<file path="src/rtl/spi_target_port_pkg.sv">
// Shared constants for the SPI target port: clock polarity encoding, underrun fill byte
// and FSM state codes.
package spi_target_port_pkg;

  localparam logic CPOL_IDLE_LOW  = 1'b0;
  localparam logic CPOL_IDLE_HIGH = 1'b1;

  localparam logic [7:0] TX_IDLE_DEFAULT = 8'hFF;

  localparam int RX_DEPTH = 2;

  localparam logic [1:0] ST_IDLE  = 2'd0;
  localparam logic [1:0] ST_LOAD  = 2'd1;
  localparam logic [1:0] ST_SHIFT = 2'd2;

endpackage

</file>
<file path="src/rtl/spi_port_sync.sv">
// Synchronizes the asynchronous SPI pins into clk and flags SCK/SS_N edges.
// Edges are masked until the chains hold real samples, so a select held low through reset is not seen as a fall.
module spi_port_sync #(
  parameter int   SYNC = 2,
  parameter logic CPOL = 1'b0
) (
  input  logic clk_i,
  input  logic rst_i,
  input  logic sck_i,
  input  logic mosi_i,
  input  logic ss_n_i,
  output logic mosi_s_o,
  output logic sck_lead_o,
  output logic sck_trail_o,
  output logic ss_fall_o,
  output logic ss_rise_o
);

  logic [SYNC-1:0] sck_q;
  logic [SYNC-1:0] mosi_q;
  logic [SYNC-1:0] ss_q;
  logic            sck_prev_q;
  logic            ss_prev_q;
  logic [SYNC:0]   valid_q;

  always_ff @(posedge clk_i) begin
    if (rst_i) begin
      sck_q      <= {SYNC{CPOL}};
      mosi_q     <= '0;
      ss_q       <= '1;
      sck_prev_q <= CPOL;
      ss_prev_q  <= 1'b1;
      valid_q    <= '0;
    end else begin
      sck_q      <= {sck_q[SYNC-2:0], sck_i};
      mosi_q     <= {mosi_q[SYNC-2:0], mosi_i};
      ss_q       <= {ss_q[SYNC-2:0], ss_n_i};
      sck_prev_q <= sck_q[SYNC-1];
      ss_prev_q  <= ss_q[SYNC-1];
      valid_q    <= {valid_q[SYNC-1:0], 1'b1};
    end
  end

  logic sck_rise;
  logic sck_fall;
  logic edges_ok;

  assign edges_ok = valid_q[SYNC];
  assign sck_rise = sck_q[SYNC-1] & ~sck_prev_q;
  assign sck_fall = ~sck_q[SYNC-1] & sck_prev_q;

  assign mosi_s_o    = mosi_q[SYNC-1];
  assign sck_lead_o  = edges_ok & ((CPOL == 1'b0) ? sck_rise : sck_fall);
  assign sck_trail_o = edges_ok & ((CPOL == 1'b0) ? sck_fall : sck_rise);
  assign ss_fall_o   = edges_ok & ~ss_q[SYNC-1] & ss_prev_q;
  assign ss_rise_o   = edges_ok & ss_q[SYNC-1] & ~ss_prev_q;

endmodule

</file>
<file path="src/rtl/spi_target_port.sv">
// SPI target (CPHA=0): shifts bytes MSB-first, 2-entry RX queue, 1-entry TX holding
// register and sticky overrun/underrun flags.
module spi_target_port
  import spi_target_port_pkg::*;
#(
  parameter logic       CPOL    = CPOL_IDLE_LOW,
  parameter logic [7:0] TX_IDLE = TX_IDLE_DEFAULT,
  parameter int         SYNC    = 2
) (
  input  logic       CLK,
  input  logic       RST,
  input  logic       SCK,
  input  logic       MOSI,
  input  logic       SS_N,
  output logic       MISO,
  output logic       MISO_OE,
  output logic [7:0] RX_DATA,
  output logic       RX_VALID,
  input  logic       RX_READY,
  input  logic [7:0] TX_DATA,
  input  logic       TX_VALID,
  output logic       TX_READY,
  output logic       SEL,
  output logic       OVERRUN,
  output logic       UNDERRUN,
  input  logic       ERR_CLR
);

  logic mosi_s;
  logic sck_lead;
  logic sck_trail;
  logic ss_fall;
  logic ss_rise;

  spi_port_sync #(
    .SYNC (SYNC),
    .CPOL (CPOL)
  ) u_sync (
    .clk_i       (CLK),
    .rst_i       (RST),
    .sck_i       (SCK),
    .mosi_i      (MOSI),
    .ss_n_i      (SS_N),
    .mosi_s_o    (mosi_s),
    .sck_lead_o  (sck_lead),
    .sck_trail_o (sck_trail),
    .ss_fall_o   (ss_fall),
    .ss_rise_o   (ss_rise)
  );

  logic [1:0] state_q, state_d;
  logic [7:0] tx_shift_q, tx_shift_d;
  logic [7:0] rx_shift_q, rx_shift_d;
  logic [2:0] bitcnt_q, bitcnt_d;
  logic [7:0] hold_q, hold_d;
  logic       hold_valid_q, hold_valid_d;
  logic       overrun_q, overrun_d;
  logic       underrun_q, underrun_d;

  logic [7:0] rx_mem_q [RX_DEPTH];
  logic       rd_ptr_q, wr_ptr_q;
  logic [1:0] rx_count_q, rx_count_d;

  logic       load_req;
  logic       underrun_set;
  logic       byte_done;
  logic [7:0] rx_byte;
  logic       pop;
  logic       push_ok;
  logic       overrun_set;

  assign rx_byte = {rx_shift_q[6:0], mosi_s};

  always_comb begin
    state_d      = state_q;
    tx_shift_d   = tx_shift_q;
    rx_shift_d   = rx_shift_q;
    bitcnt_d     = bitcnt_q;
    hold_d       = hold_q;
    hold_valid_d = hold_valid_q;
    load_req     = 1'b0;
    underrun_set = 1'b0;
    byte_done    = 1'b0;

    if (TX_VALID && !hold_valid_q) begin
      hold_d       = TX_DATA;
      hold_valid_d = 1'b1;
    end

    // Deselect aborts from any state; the partial byte is thrown away.
    if (ss_rise) begin
      state_d    = ST_IDLE;
      bitcnt_d   = 3'd0;
      rx_shift_d = 8'h00;
    end else begin
      case (state_q)
        ST_IDLE: begin
          if (ss_fall) state_d = ST_LOAD;
        end
        ST_LOAD: begin
          load_req = 1'b1;
          state_d  = ST_SHIFT;
        end
        ST_SHIFT: begin
          if (sck_lead) begin
            rx_shift_d = rx_byte;
            bitcnt_d   = bitcnt_q + 3'd1;
            byte_done  = (bitcnt_q == 3'd7);
          end
          if (sck_trail) begin
            if (bitcnt_q != 3'd0) tx_shift_d = {tx_shift_q[6:0], 1'b0};
            else                  load_req   = 1'b1;
          end
        end
        default: state_d = ST_IDLE;
      endcase
    end

    if (load_req) begin
      if (hold_valid_q) begin
        tx_shift_d   = hold_q;
        hold_valid_d = 1'b0;
      end else begin
        tx_shift_d   = TX_IDLE;
        underrun_set = 1'b1;
      end
    end
  end

  // A push into a full queue still lands when the head is popped in the same cycle.
  assign pop         = (rx_count_q != 2'd0) && RX_READY;
  assign push_ok     = byte_done && ((rx_count_q != 2'd2) || pop);
  assign overrun_set = byte_done && !push_ok;

  always_comb begin
    rx_count_d = rx_count_q;
    case ({push_ok, pop})
      2'b10:   rx_count_d = rx_count_q + 2'd1;
      2'b01:   rx_count_d = rx_count_q - 2'd1;
      default: rx_count_d = rx_count_q;
    endcase
  end

  assign overrun_d  = overrun_set  | (overrun_q  & ~ERR_CLR);
  assign underrun_d = underrun_set | (underrun_q & ~ERR_CLR);

  always_ff @(posedge CLK) begin
    if (RST) begin
      state_q      <= ST_IDLE;
      tx_shift_q   <= 8'h00;
      rx_shift_q   <= 8'h00;
      bitcnt_q     <= 3'd0;
      hold_q       <= 8'h00;
      hold_valid_q <= 1'b0;
      overrun_q    <= 1'b0;
      underrun_q   <= 1'b0;
      rd_ptr_q     <= 1'b0;
      wr_ptr_q     <= 1'b0;
      rx_count_q   <= 2'd0;
      for (int i = 0; i < RX_DEPTH; i++) rx_mem_q[i] <= 8'h00;
    end else begin
      state_q      <= state_d;
      tx_shift_q   <= tx_shift_d;
      rx_shift_q   <= rx_shift_d;
      bitcnt_q     <= bitcnt_d;
      hold_q       <= hold_d;
      hold_valid_q <= hold_valid_d;
      overrun_q    <= overrun_d;
      underrun_q   <= underrun_d;
      rx_count_q   <= rx_count_d;
      if (push_ok) begin
        rx_mem_q[wr_ptr_q] <= rx_byte;
        wr_ptr_q           <= ~wr_ptr_q;
      end
      if (pop) rd_ptr_q <= ~rd_ptr_q;
    end
  end

  assign MISO     = (state_q == ST_IDLE) ? 1'b1 : tx_shift_q[7];
  assign MISO_OE  = (state_q != ST_IDLE);
  assign SEL      = (state_q != ST_IDLE);
  assign RX_DATA  = rx_mem_q[rd_ptr_q];
  assign RX_VALID = (rx_count_q != 2'd0);
  assign TX_READY = ~hold_valid_q;
  assign OVERRUN  = overrun_q;
  assign UNDERRUN = underrun_q;

endmodule

</file>
<file path="config.mk">
export PLATFORM = ihp-sg13g2
export DESIGN_NAME = spi_target_port
export DESIGN_NICKNAME = d
export VERILOG_FILES = /design/src/rtl/spi_target_port_pkg.sv /design/src/rtl/spi_port_sync.sv /design/src/rtl/spi_target_port.sv
export SDC_FILE = /design/constraint.sdc
export NUM_CORES = 1
export LEC_CHECK = 0
export BUFFER_PORTS_ARGS = -buffer_cell sg13g2_buf_4
export CAP_MARGIN = 30
export CORE_ASPECT_RATIO = 1.1
export CORE_UTILIZATION = 30
export CTS_CLUSTER_DIAMETER = 30
export CTS_CLUSTER_SIZE = 8
export DETAILED_ROUTE_END_ITERATION = 10
export PLACE_DENSITY = 0.56
export SYNTH_ARGS = -nofsm -noshare
export SYNTH_HDL_FRONTEND = slang
export SYNTH_HIERARCHICAL = 1
export SYNTH_SLANG_ARGS = --single-unit
</file>
<file path="constraint.sdc">
create_clock -name CLK -period 1.9 [get_ports CLK]
set_clock_uncertainty 0.2 [all_clocks]
set_input_delay 0.285 -clock CLK [delete_from_list [all_inputs] [get_ports CLK]]
set_output_delay 0.285 -clock CLK [all_outputs]
set_load 0.05 [all_outputs]
</file>
==> results of run 1 <==
## layer usage
layer   vias up  track usage  wire [µm]  share of wire
Metal5        -            0          0              0
Metal2      944        0.117       4870           0.58
Metal4        0            0         76         0.0091
Metal3       14       0.0653       3420           0.41
Metal1     1264            -          -              -
## final timing paths
kind / endpoint / slack, ns / depth (start not counted) / startpoint
max: rx_mem_q[0][3]$_SDFFCE_PN0P_ / 0.33 / 7 / u_sync/sck_prev_q$_SDFF_PP0_
min: hold_q[4]$_SDFFE_PP0P_ / 0.02 / 4 / TX_VALID
max reg2reg: rx_mem_q[0][3]$_SDFFCE_PN0P_ / 0.33 / 7 / u_sync/sck_prev_q$_SDFF_PP0_
min reg2reg: u_sync/mosi_q[1]$_SDFF_PP0_ / 0.06 / 1 / u_sync/mosi_q[0]$_SDFF_PP0_
## per-stage QoR
| stage | instances | util | total power [mW] | cell area (µm²) | hold WS [ns] |
|---|---|---|---|---|---|
| 2_1_floorplan | 372 | - | 1.90 | 5860 | 0.0449 |
| 3_3_place_gp | 405 | 0.362 | 1.93 | 6290 | 0.0486 |
| 3_5_place_dp | 405 | 0.362 | 1.93 | 6290 | 0.0484 |
| 4_1_cts | 436 | 0.397 | 2.95 | 6900 | 0.00745 |
| 5_1_grt | 436 | 0.397 | 3.03 | 6900 | 0.0247 |
| 6_report | 436 | 0.397 | 2.93 | 6900 | 0.0221 |
## power by group
part	switching [mW]	internal (mW)
Clock	0.361	0.634
Combinational	0.0594	0.0532
Sequential	0.00624	1.81
## final cells by class
type                            count  area, µm²
Fill cell                        1112      10500
Sequential cell                    63       3090
Multi-Input combinational cell    209       2050
Timing Repair Buffer               63        793
Tie cell                           63        457
Clock buffer                       17        392
Inverter                           20        111
Clock inverter                      1       5.44
## timing repair
item                                   CTS  global route
endpoints found under the hold margin   14             0
hold buffers                            13             0
resized for setup                        0             0
## kinds of logic (layout without fill, tap and decap cells)
kind of cell	count (synthesis)	after routing	synth area share
xor gates and xnor gates	5	5	0.0134
and+or+nand+nor	123	123	0.199
DFF	63	63	0.570
other	2	63	0.00268
muxes	17	17	0.0570
buffers and inverters	37	101	0.0483
AOI/OAI and AO/OA	64	64	0.109
## cell usage in the layout, fill, tap and decap left out, types with 3 or more instances in the layout
cell type | synthesis | final
sg13g2_nor2_1 | 11 | 11
sg13g2_nand3b_1 | 4 | 4
sg13g2_or2_1 | 7 | 7
sg13g2_xnor2_1 | 3 | 3
sg13g2_nand3_1 | 11 | 11
sg13g2_dlygate4sd3_1 | 0 | 13
sg13g2_nand2_1 | 37 | 37
sg13g2_tiehi | 2 | 63
sg13g2_o21ai_1 | 41 | 41
sg13g2_mux2_1 | 17 | 17
sg13g2_inv_1 | 19 | 20
sg13g2_nor2b_1 | 33 | 33
sg13g2_dfrbpq_1 | 63 | 63
sg13g2_a21oi_1 | 20 | 20
sg13g2_buf_8 | 1 | 16
sg13g2_nand2b_1 | 6 | 6
sg13g2_nor3_1 | 4 | 4
sg13g2_buf_1 | 13 | 20
sg13g2_buf_4 | 1 | 31
## cells in the mapped netlist, types with 2 or more instances
master,n
sg13g2_or2_1,7
sg13g2_nand2b_1,6
sg13g2_or4_1,2
sg13g2_buf_1,13
sg13g2_nor2_1,11
sg13g2_inv_1,19
sg13g2_nand3b_1,4
sg13g2_tiehi,2
sg13g2_buf_2,2
sg13g2_nor3_1,4
sg13g2_nor2b_1,33
sg13g2_dfrbpq_1,63
sg13g2_xor2_1,2
sg13g2_nand3_1,11
sg13g2_a21oi_1,20
sg13g2_xnor2_1,3
sg13g2_mux2_1,17
sg13g2_o21ai_1,41
sg13g2_nand2_1,37
sg13g2_and3_1,2
## state kept, by name (all words and copies together), names as in the netlist, named ones only
register and count:
rx_mem_q 16, hold_q 8, tx_shift_q 8, rx_shift_q 7, bitcnt_q 3, u_sync/valid_q 3, rx_count_q 2, state_q 2
u_sync/mosi_q 2, u_sync/sck_q 2, u_sync/ss_q 2, OVERRUN 1, UNDERRUN 1, hold_valid_q 1, rd_ptr_q 1, u_sync/sck_prev_q 1
u_sync/ss_prev_q 1, wr_ptr_q 1
## worst max-delay path: cells and delay by family, from the launching register on
kind	cells	cell delay (ns)
simple gates	4	0.67
flops	1	0.17
mux	1	0.18
buf+inv	2	0.23
==> metrics, run 1 <==
status=complete, but fails checks; violated checks=fanout limit; n_taps=0; category of the most critical setup path=reg2reg; Seq/Total Area, Yosys=0.570; largest fanout on the critical path=8; Rows=36; largest net degree at the start of global routing=17; RD Place Congestion=0.465; area of the core=about 17000 µm²; Fmax=0.638 GHz; count of distinct cell types in the synthesized netlist=32; Initial Util=0.312; number of max-fanout violations in the final report=1; die height=176 µm; count of port buffers added during placement=30; Tcrit/Tclk final=0.825; CTS H-tree lvls=4; post-synthesis to final-layout area growth=27.4%; measured slew at the worst slew-check pin=0.517 ns; Seq cells post-synth=63; DR vias=2222; leakage component of the power=between 600 and 700 nW; worst ir drop on vdd=0.00335 V; net count of the finished layout=453; Die X=163 µm; clock-pin slew on the worst setup and hold paths=0.03 ns; antenna violations before repair=0; fraction of post-synthesis cell area in the top cell type by area=0.570; Final Hold Viols=0; buffer count from post-CTS setup fixing=0; power per cell area=424 nW/µm²; CTS Sinks=63; relative max-transition margin=0.794; CTS tree=built; clock period minus final worst setup slack=1.57 ns; DRT antenna net count=0; first-pass iteration count of the detailed router=4; final setup violation count=0; clock buffer count from CTS=17; first-pass GRT wire length=14500 µm; most area-hungry cell type in the Yosys netlist=sg13g2_dfrbpq_1; average wire per cell in the routed design=19.2 µm; most instantiated flip-flop cell in the synthesis netlist=sg13g2_dfrbpq_1; post-detailed-route via-to-cell ratio=5.10; total global-route track usage=0.0443; netlist area before placement=5410 µm²; fraction of layout cells with a size suffix above 1=0.115; remaining global-route overflow=0; startpoint kind of the worst setup timing path=register; Die Area=between 20000 and 30000 µm²; Pins Over Slew Limit=0; antenna cells=0; post-synthesis average cell area=around 17 µm²; Detail Placement HPWL=roughly 6400 µm; critical-path cell list=inv_1 > and3_1 > nand3b_1 > or3_1 > or4_1 > buf_1 > mux2_1; via count of the first global-routing pass=2422; stage delay of the slowest cell on the critical path=roughly 0.20 ns; slowest library cell on the worst path=sg13g2_or3_1; HP Class=in2reg; RSZ-0062 raised after global routing=no; maximum count of clock buffers along a single path=2; MaxCap Viol Count=0; sum of negative setup slack=0 ns; worst setup slack after placement=0.342 ns; Residual DRC=0; drt initial violations=110; Data required, critical path=approximately 1.9 ns; Clk Latency, worst-skew pair=about 0.33 ns; total I/O pin count=31; largest cells by area after synthesis=sg13g2_dfrbpq_1 57%, sg13g2_o21ai_1 6.9%, sg13g2_mux2_1 5.7%, sg13g2_nor2b_1 5.5%, sg13g2_nand2_1 5.0%; cell at the root of the clock tree=sg13g2_buf_4; Synth Instances=a little over 300; signal arrival time at the worst endpoint=1.58 ns; Yosys warning count=4; wirelength, routed=8370 µm; Worst setup EP type=register; crit path setup slack, layout=approximately 0.33 ns
(Power assumes the default switching activity.)
==> inputs of run 2 (changes only) <==
--- a/config.mk
+++ b/config.mk
@@ -12,7 +12,7 @@
 export CTS_CLUSTER_DIAMETER = 30
 export CTS_CLUSTER_SIZE = 8
 export DETAILED_ROUTE_END_ITERATION = 10
-export PLACE_DENSITY = 0.56
+export PLACE_DENSITY = 0.58
 export SYNTH_ARGS = -nofsm -noshare
 export SYNTH_HDL_FRONTEND = slang
 export SYNTH_HIERARCHICAL = 1
==> constraint.sdc (replaced) <==
create_clock -name CLK -period 1.3 [get_ports CLK]
set_clock_uncertainty 0.2 [all_clocks]
set_input_delay 0.195 -clock CLK [delete_from_list [all_inputs] [get_ports CLK]]
set_output_delay 0.195 -clock CLK [all_outputs]
set_load 0.05 [all_outputs]
==> run 2 against run 1 <==
Net effect: the flow finishes with violations (fanout limit, setup timing); critical path type unchanged; critical path depth unchanged; clock power up 46%; first-iteration DRC count decreased by 39%; count of clock-buffer cells in the layout is the same; register-to-register slack worse by 0.41 ns; worst hold slack better by 0.035 ns; combinational power up 58%; routed wire length increased by 3.5%; via count up 5.5%; core utilization grew 3.0 points.
==> metrics, run 2 (synthesis results as in run 1) <==
Placed Instance Area=6510 µm² (was 6290 µm²); Die Area=28700 µm² (unchanged); number of max-fanout violations in the final report=1 (unchanged); CTS Sinks=63 (unchanged); Tcrit/Tclk final=1.06 (was 0.825); RSZ-0062 raised after global routing=yes (was no); critical-path cell list=and3_1 > nand3b_1 > buf_2 > or2_1 > or4_1 > buf_8 > o21ai_1 (was inv_1 > and3_1 > nand3b_1 > or3_1 > or4_1 > buf_1 > mux2_1); relative max-transition margin=0.880 (was 0.794); antenna cells=0 (unchanged); wirelength, routed=8660 µm (was 8370 µm); crit path setup slack, layout=-0.0747 ns (was 0.333 ns); fraction of layout cells with a size suffix above 1=0.163 (was 0.115); number of buffers and inverters on the critical path=2 (unchanged); Pins Over Slew Limit=0 (unchanged); Residual DRC=0 (unchanged); drt initial violations=67 (was 110); sequential cell fraction of total power=0.620 (was 0.621); average wire per cell in the routed design=18.3 µm (was 19.2 µm); Critical path origin=u_sync/valid_q[2]$_SDFF_PP0_ (was u_sync/sck_prev_q$_SDFF_PP0_); maximum count of clock buffers along a single path=2 (unchanged); clock-pin slew on the worst setup and hold paths=0.03 ns (about the same); Fill cells=1088 (was 1112); area of the core=17400 µm² (unchanged); total global-route track usage=0.0442 (was 0.0443); status=complete, but fails checks (unchanged); via count of the first global-routing pass=2471 (was 2422); signal arrival time at the worst endpoint=1.37 ns (was 1.58 ns); leakage component of the power=663 nW (was 685 nW); Largest register FFs=16 (unchanged); RD Place Congestion=0.476 (was 0.465); Largest Register=rx_mem_q (unchanged); first-pass iteration count of the detailed router=4 (unchanged); stage delay of the slowest cell on the critical path=0.19 ns (was 0.20 ns); measured slew at the worst slew-check pin=0.301 ns (was 0.517 ns); remaining global-route overflow=0 (unchanged); delay-heaviest family, CP=simple AND/OR/NAND/NOR gates (unchanged); power per cell area=579 nW/µm² (was 424 nW/µm²); net switching power=624 µW (was 426 µW); internal power component=3.66 mW (was 2.50 mW); category of the most critical setup path=reg2reg (unchanged); clock period minus final worst setup slack=1.37 ns (was 1.57 ns); n_taps=0 (unchanged); CTS H-tree lvls=4 (unchanged); Clk Latency, worst-skew pair=0.33 ns (about the same); MaxCap Viol Count=0 (unchanged); post-route worst hold slack=0.0570 ns (was 0.0221 ns); Initial Util=0.312 (unchanged); final setup violation count=21 (was 0); CTS tree=built (unchanged); violated checks=fanout limit, setup timing (was fanout limit); clock buffer count from CTS=17 (unchanged); HP Class=reg2reg (was in2reg); Final Instance Area=7410 µm² (was 6900 µm²); die height=176 µm (unchanged); Worst setup EP type=register (unchanged); DR vias=2345 (was 2222); slowest library cell on the worst path=sg13g2_dfrbpq_2 (was sg13g2_or3_1); first-pass GRT wire length=14400 µm (was 14500 µm); Largest regs=rx_mem_q: 16 flops, hold_q: 8 flops, tx_shift_q: 8 flops (unchanged); sw frac=0.146 (about the same); net count of the finished layout=489 (was 453); post-detailed-route via-to-cell ratio=4.97 (was 5.10); most common library cell in the layout ignoring fill and taps=sg13g2_tiehi; worst setup slack after placement=-0.0663 ns (was 0.342 ns); most frequent cells in the layout=63 x sg13g2_tiehi, 60 x sg13g2_dfrbpq_1, 41 x sg13g2_o21ai_1 (was 63 x sg13g2_dfrbpq_1, 63 x sg13g2_tiehi, 41 x sg13g2_o21ai_1); worst reg2reg startpoint=u_sync/valid_q[2]$_SDFF_PP0_ (was u_sync/sck_prev_q$_SDFF_PP0_); post-synthesis to final-layout area growth=36.9% (was 27.4%); Rows=36 (unchanged); Die X=163 µm (unchanged); proportion of power drawn by combinational gates=0.042 (was 0.038); largest net degree at the start of global routing=17 (unchanged); cell at the root of the clock tree=sg13g2_buf_4 (unchanged); total I/O pin count=31 (unchanged); Detail Placement HPWL=6450 µm (was 6360 µm); Fmax=0.727 GHz (was 0.638 GHz); total power=4.29 mW (was 2.93 mW); count of port buffers added during placement=30 (unchanged); origin of the worst min-delay path=u_sync/mosi_q[0]$_SDFF_PP0_ (was TX_VALID); Clock Power Share=0.339 (was 0.340); largest fanout on the critical path=8 (unchanged); startpoint kind of the worst setup timing path=register (unchanged); worst ir drop on vdd=0.00669 V (was 0.00335 V); DRT antenna net count=0 (unchanged); Data required, critical path=1.30 ns (was 1.91 ns); antenna violations before repair=0 (unchanged); Final Hold Viols=0 (unchanged)
[run 2: changes by cell type in the layout (fill, tap and decap cells not counted), moves of 5 or more]
cell	delta
sg13g2_buf_4	-5
sg13g2_buf_8	+13
sg13g2_buf_2	+9
sg13g2_buf_1	+17
[run 2: metal layers]
layer   GRT usage  routed length, µm  up-vias
Metal1          -                  -     1347
Metal2      0.114               5140      978
Metal3     0.0674               3450       20
Metal4          0                 73        0
Metal5          0                  0        -
[run 2: final cells by class]
class	instances	area, µm²	area share
clock inverters	1	5.44	0.000734
flip-flops and latches	63	3090	0.417
multi-input cells	209	2090	0.282
tie cells	63	457	0.0617
clock buffers	17	392	0.0529
inverters	20	112	0.0152
repair buffers	99	1260	0.171
[run 2: repair_timing]
action                     in CTS  in global routing
resized for setup              13                 18
pin swaps                       2                  9
setup buffers                   4                  7
hold buffers                   15                  0
hold endpoints to repair       18                  0
setup endpoints to repair      31                 40
[run 2: through the flow]
stage	instances	setup TNS (ns)	util
after floorplan	372	-0.182	-
after global placement	430	-0.439	0.375
after detailed placement	430	-0.837	0.375
after CTS	467	-0.943	0.417
after global routing	472	-3.38	0.427
final	472	-1.12	0.427
[run 2: path summary, 6_finish.rpt]
path	end	cells past startpoint	slack (ns)
min reg2reg	u_sync/mosi_q[1]$_SDFF_PP0_	1	0.06
max reg2reg	rx_mem_q[1][2]$_SDFFCE_PN0P_	7	-0.07
min	u_sync/mosi_q[1]$_SDFF_PP0_	1	0.06
max	rx_mem_q[1][2]$_SDFFCE_PN0P_	7	-0.07
[run 2: worst reg2reg max path, stage delays in order (launching register included)]
cell,delay [ns]
sg13g2_dfrbpq_2,0.19
sg13g2_and3_1,0.13
sg13g2_nand3b_1,0.12
sg13g2_buf_2,0.11
sg13g2_or2_1,0.11
sg13g2_or4_1,0.19
sg13g2_buf_8,0.10
sg13g2_o21ai_1,0.08
[run 2: power by group through the flow]
stage          logic (mW)  clock network, mW  registers [mW]
2_1_floorplan      0.0915                  0            2.68
3_3_place_gp        0.144                  0            2.68
3_5_place_dp        0.145                  0            2.68
4_1_cts             0.176               1.49            2.66
5_1_grt             0.202               1.57            2.66
6_report            0.178               1.45            2.66
==> inputs of run 3 (changes only) <==
--- a/config.mk
+++ b/config.mk
@@ -5,15 +5,14 @@
 export SDC_FILE = /design/constraint.sdc
 export NUM_CORES = 1
 export LEC_CHECK = 0
-export BUFFER_PORTS_ARGS = -buffer_cell sg13g2_buf_4
 export CAP_MARGIN = 30
 export CORE_ASPECT_RATIO = 1.1
 export CORE_UTILIZATION = 30
 export CTS_CLUSTER_DIAMETER = 30
 export CTS_CLUSTER_SIZE = 8
 export DETAILED_ROUTE_END_ITERATION = 10
-export PLACE_DENSITY = 0.58
+export DONT_BUFFER_PORTS = 1
+export PLACE_DENSITY = 0.56
 export SYNTH_ARGS = -nofsm -noshare
 export SYNTH_HDL_FRONTEND = slang
-export SYNTH_HIERARCHICAL = 1
 export SYNTH_SLANG_ARGS = --single-unit
==> run 3 against run 2 <==
Net effect: the flow finishes with violations (hold timing, fanout limit, setup timing); non-clock buffer count is 19 lower; first-iteration DRC count is 27% higher; sequential power hardly changed; via count is 1.2% lower; register-to-register slack hardly changed; die area is 2.0% lower; critical path type unchanged.
==> metrics, run 3 <==
status=complete, but fails checks (unchanged); violated checks=hold timing, fanout limit, setup timing (was fanout limit, setup timing); wirelength, routed=8570 µm (was 8660 µm); delay-heaviest family, CP=simple AND/OR/NAND/NOR gates (unchanged); Detail Placement HPWL=5990 µm (was 6450 µm); FF-to-FF setup slack=-0.06 ns (was -0.07 ns); average wire per cell in the routed design=18.6 µm (was 18.3 µm); DR vias=2316 (was 2345); signal arrival time at the worst endpoint=1.38 ns (was 1.37 ns); first-pass iteration count of the detailed router=5 (was 4); Synth Instances=301 (was 311); antenna violations before repair=0 (unchanged); power per cell area=601 nW/µm² (was 579 nW/µm²); CTS Sinks=63 (unchanged); DRT antenna net count=0 (unchanged); largest fanout on the critical path=8 (unchanged); clock buffer count from CTS=17 (unchanged); Tcrit/Tclk final=1.05 (was 1.06); largest net degree at the start of global routing=54 (was 17); netlist area before placement=5280 µm² (was 5410 µm²); Die X=161 µm (was 163 µm); fraction of post-synthesis cell area in the top cell type by area=0.585 (was 0.570); remaining global-route overflow=0 (unchanged); HP Class=in2reg (was reg2reg); MaxCap Viol Count=0 (unchanged); hold buffers post-CTS=26 (was 15); most instantiated flip-flop cell in the synthesis netlist=sg13g2_dfrbpq_1 (unchanged); number of buffers and inverters on the critical path=2 (unchanged); reg-to-reg critical path endpoint=rx_mem_q[0][6]$_SDFFCE_PN0P_ (was rx_mem_q[1][2]$_SDFFCE_PN0P_); CTS tree=built (unchanged); net count of the finished layout=463 (was 489); Pins Over Slew Limit=0 (unchanged); CTS H-tree lvls=4 (unchanged); Rows=36 (unchanged); drt initial violations=85 (was 67); sum of negative setup slack=-1.04 ns (was -1.12 ns); n_taps=0 (unchanged); count of port buffers added during placement=0 (was 30); antenna cells=0 (unchanged); RSZ-0062 raised after global routing=yes (unchanged); Seq/Total Area, Yosys=0.585 (was 0.570); worst-case reg-to-reg path depth=7 (unchanged); via count of the first global-routing pass=2418 (was 2471); crit path setup slack, layout=-0.0649 ns (was -0.0747 ns); Worst setup EP type=register (unchanged); post-synthesis to final-layout area growth=38.4% (was 36.9%); Yosys warning count=1 (was 4); worst setup slack after placement=-0.0684 ns (was -0.0663 ns); worst reg2reg startpoint=state_q[0]$_SDFFE_PP0P_ (was u_sync/valid_q[2]$_SDFF_PP0_); Final Hold Viols=37 (was 0); post-detailed-route via-to-cell ratio=5.03 (was 4.97); clock-pin slew on the worst setup and hold paths=0.03 ns (about the same); most area-hungry cell type in the Yosys netlist=sg13g2_dfrbpq_1 (unchanged); Critical path origin=state_q[0]$_SDFFE_PP0P_ (was u_sync/valid_q[2]$_SDFF_PP0_); Finished Core Util=0.427 (about the same); post-route worst hold slack=-0.284 ns (was 0.0570 ns); measured slew at the worst slew-check pin=0.277 ns (was 0.301 ns); largest cells by area after synthesis=sg13g2_dfrbpq_1 58%, sg13g2_nand2_1 6.5%, sg13g2_nor3_1 4.1%, sg13g2_a21oi_1 4.0%, sg13g2_nor2b_1 3.1% (was sg13g2_dfrbpq_1 57%, sg13g2_o21ai_1 6.9%, sg13g2_mux2_1 5.7%, sg13g2_nor2b_1 5.5%, sg13g2_nand2_1 5.0%); category of the most critical setup path=reg2reg (unchanged); leakage component of the power=651 nW (was 663 nW); clock period minus final worst setup slack=1.36 ns (was 1.37 ns); worst ir drop on vdd=0.00730 V (was 0.00669 V); Seq cells post-synth=63 (unchanged); Largest register FFs=16 (unchanged); slowest library cell on the worst path=sg13g2_dfrbpq_1 (was sg13g2_dfrbpq_2); top-count cell post-synth=sg13g2_dfrbpq_1 (unchanged); startpoint kind of the worst setup timing path=register (unchanged); capturing element of the worst setup path=rx_mem_q[0][6]$_SDFFCE_PN0P_ (was rx_mem_q[1][2]$_SDFFCE_PN0P_); Residual DRC=0 (unchanged); CP Depth=7 (unchanged); total global-route track usage=0.0448 (was 0.0442); final setup violation count=25 (was 21); fraction of layout cells with a size suffix above 1=0.148 (was 0.163); Clk Latency, worst-skew pair=0.33 ns (about the same); total I/O pin count=31 (unchanged); die height=174 µm (was 176 µm); most common library cell in the layout ignoring fill and taps=sg13g2_tiehi (unchanged); relative max-transition margin=0.890 (was 0.880); most frequent cells in the layout=63 x sg13g2_tiehi, 58 x sg13g2_dfrbpq_1, 41 x sg13g2_buf_1 (was 63 x sg13g2_tiehi, 60 x sg13g2_dfrbpq_1, 41 x sg13g2_o21ai_1); Data required, critical path=1.31 ns (was 1.30 ns); critical-path cell list=nand3b_1 > or3_1 > or2_1 > buf_1 > nor4_2 > buf_8 > a21o_1 (was and3_1 > nand3b_1 > buf_2 > or2_1 > or4_1 > buf_8 > o21ai_1); Largest regs=rx_mem_q: 16 flops, hold_q: 8 flops, tx_shift_q: 8 flops (unchanged); maximum count of clock buffers along a single path=2 (unchanged); post-synthesis average cell area=17.5 µm² (was 17.4 µm²); RD Place Congestion=0.494 (was 0.476); Fmax=0.733 GHz (was 0.727 GHz); first-pass GRT wire length=14400 µm (about the same); Initial Util=0.308 (was 0.312); commonest cells in the netlist=63 x sg13g2_dfrbpq_1, 47 x sg13g2_nand2_1, 24 x sg13g2_nor3_1 (was 63 x sg13g2_dfrbpq_1, 41 x sg13g2_o21ai_1, 37 x sg13g2_nand2_1); number of max-fanout violations in the final report=1 (unchanged); stage delay of the slowest cell on the critical path=0.17 ns (was 0.19 ns); count of distinct cell types in the synthesized netlist=24 (was 32); Die Area=28100 µm² (was 28700 µm²); cell at the root of the clock tree=sg13g2_buf_4 (unchanged); Largest Register=rx_mem_q (unchanged); area of the core=17100 µm² (was 17400 µm²)
run 3: final cells by class:
| cell class | instances | area [µm²] |
|---|---|---|
| multi-input combinational | 206 | 2070 |
| clock buffer | 31 | 494 |
| clock inverter | 1 | 5.44 |
| fill | 1060 | 9810 |
| inverter | 16 | 87.1 |
| sequential | 63 | 3100 |
| tie | 63 | 457 |
| timing repair buffer | 80 | 1090 |
run 3: repair_timing:
item	4_1_cts	5_1_grt
setup buffers	3	5
hold endpoints to repair	55	37
resized for setup	23	21
pin swaps	9	4
setup endpoints to repair	38	43
run 3: power breakdown:
part           internal [mW]  switching (mW)  total [mW]
Clock                   1.05           0.564        1.61
Sequential              2.65         0.00988        2.66
Combinational         0.0494          0.0631       0.113
Total                   3.75           0.637        4.39
run 3: logic make-up (layout without fill, tap and decap cells):
| group | after synthesis | count (layout) | share of synthesized area |
|---|---|---|---|
| AOI/OAI and AO/OA | 46 | 46 | 0.0856 |
| xor gates and xnor gates | 5 | 5 | 0.0138 |
| buffers and inverters | 31 | 128 | 0.0399 |
| DFF | 63 | 63 | 0.585 |
| muxes | 8 | 8 | 0.0275 |
| other | 1 | 63 | 0.00138 |
| and+or+nand+nor | 147 | 147 | 0.247 |
run 3: stage by stage:
| stage | power (mW) | area [µm²] | cells |
|---|---|---|---|
| 5_1_grt | 4.54 | 7300 | 460 |
| 4_1_cts | 4.42 | 7150 | 456 |
| 6_report | 4.39 | 7300 | 460 |
| 3_3_place_gp | 2.77 | 6080 | 395 |
| 2_1_floorplan | 2.76 | 5740 | 363 |
| 3_5_place_dp | 2.77 | 6080 | 395 |
run 3: routing by layer:
metal   vias to the layer above  track usage  wire (µm)
Metal3                       22       0.0685       3420
Metal2                      986        0.116       5050
Metal5                        -            0          0
Metal1                     1308            -          -
Metal4                        0            0        100
run 3: worst min path at each step:
stage | startpoint | to | cells past startpoint
floorplan | u_sync.mosi_q[0]$_SDFF_PP0_ | u_sync.mosi_q[1]$_SDFF_PP0_ | 1
global placement | u_sync.mosi_q[0]$_SDFF_PP0_ | u_sync.mosi_q[1]$_SDFF_PP0_ | 1
detailed placement | u_sync.mosi_q[0]$_SDFF_PP0_ | u_sync.mosi_q[1]$_SDFF_PP0_ | 1
CTS | RST | hold_q[5]$_SDFFE_PP0P_ | 1
global route | RST | hold_q[7]$_SDFFE_PP0P_ | 1
finish | RST | hold_q[3]$_SDFFE_PP0P_ | 1
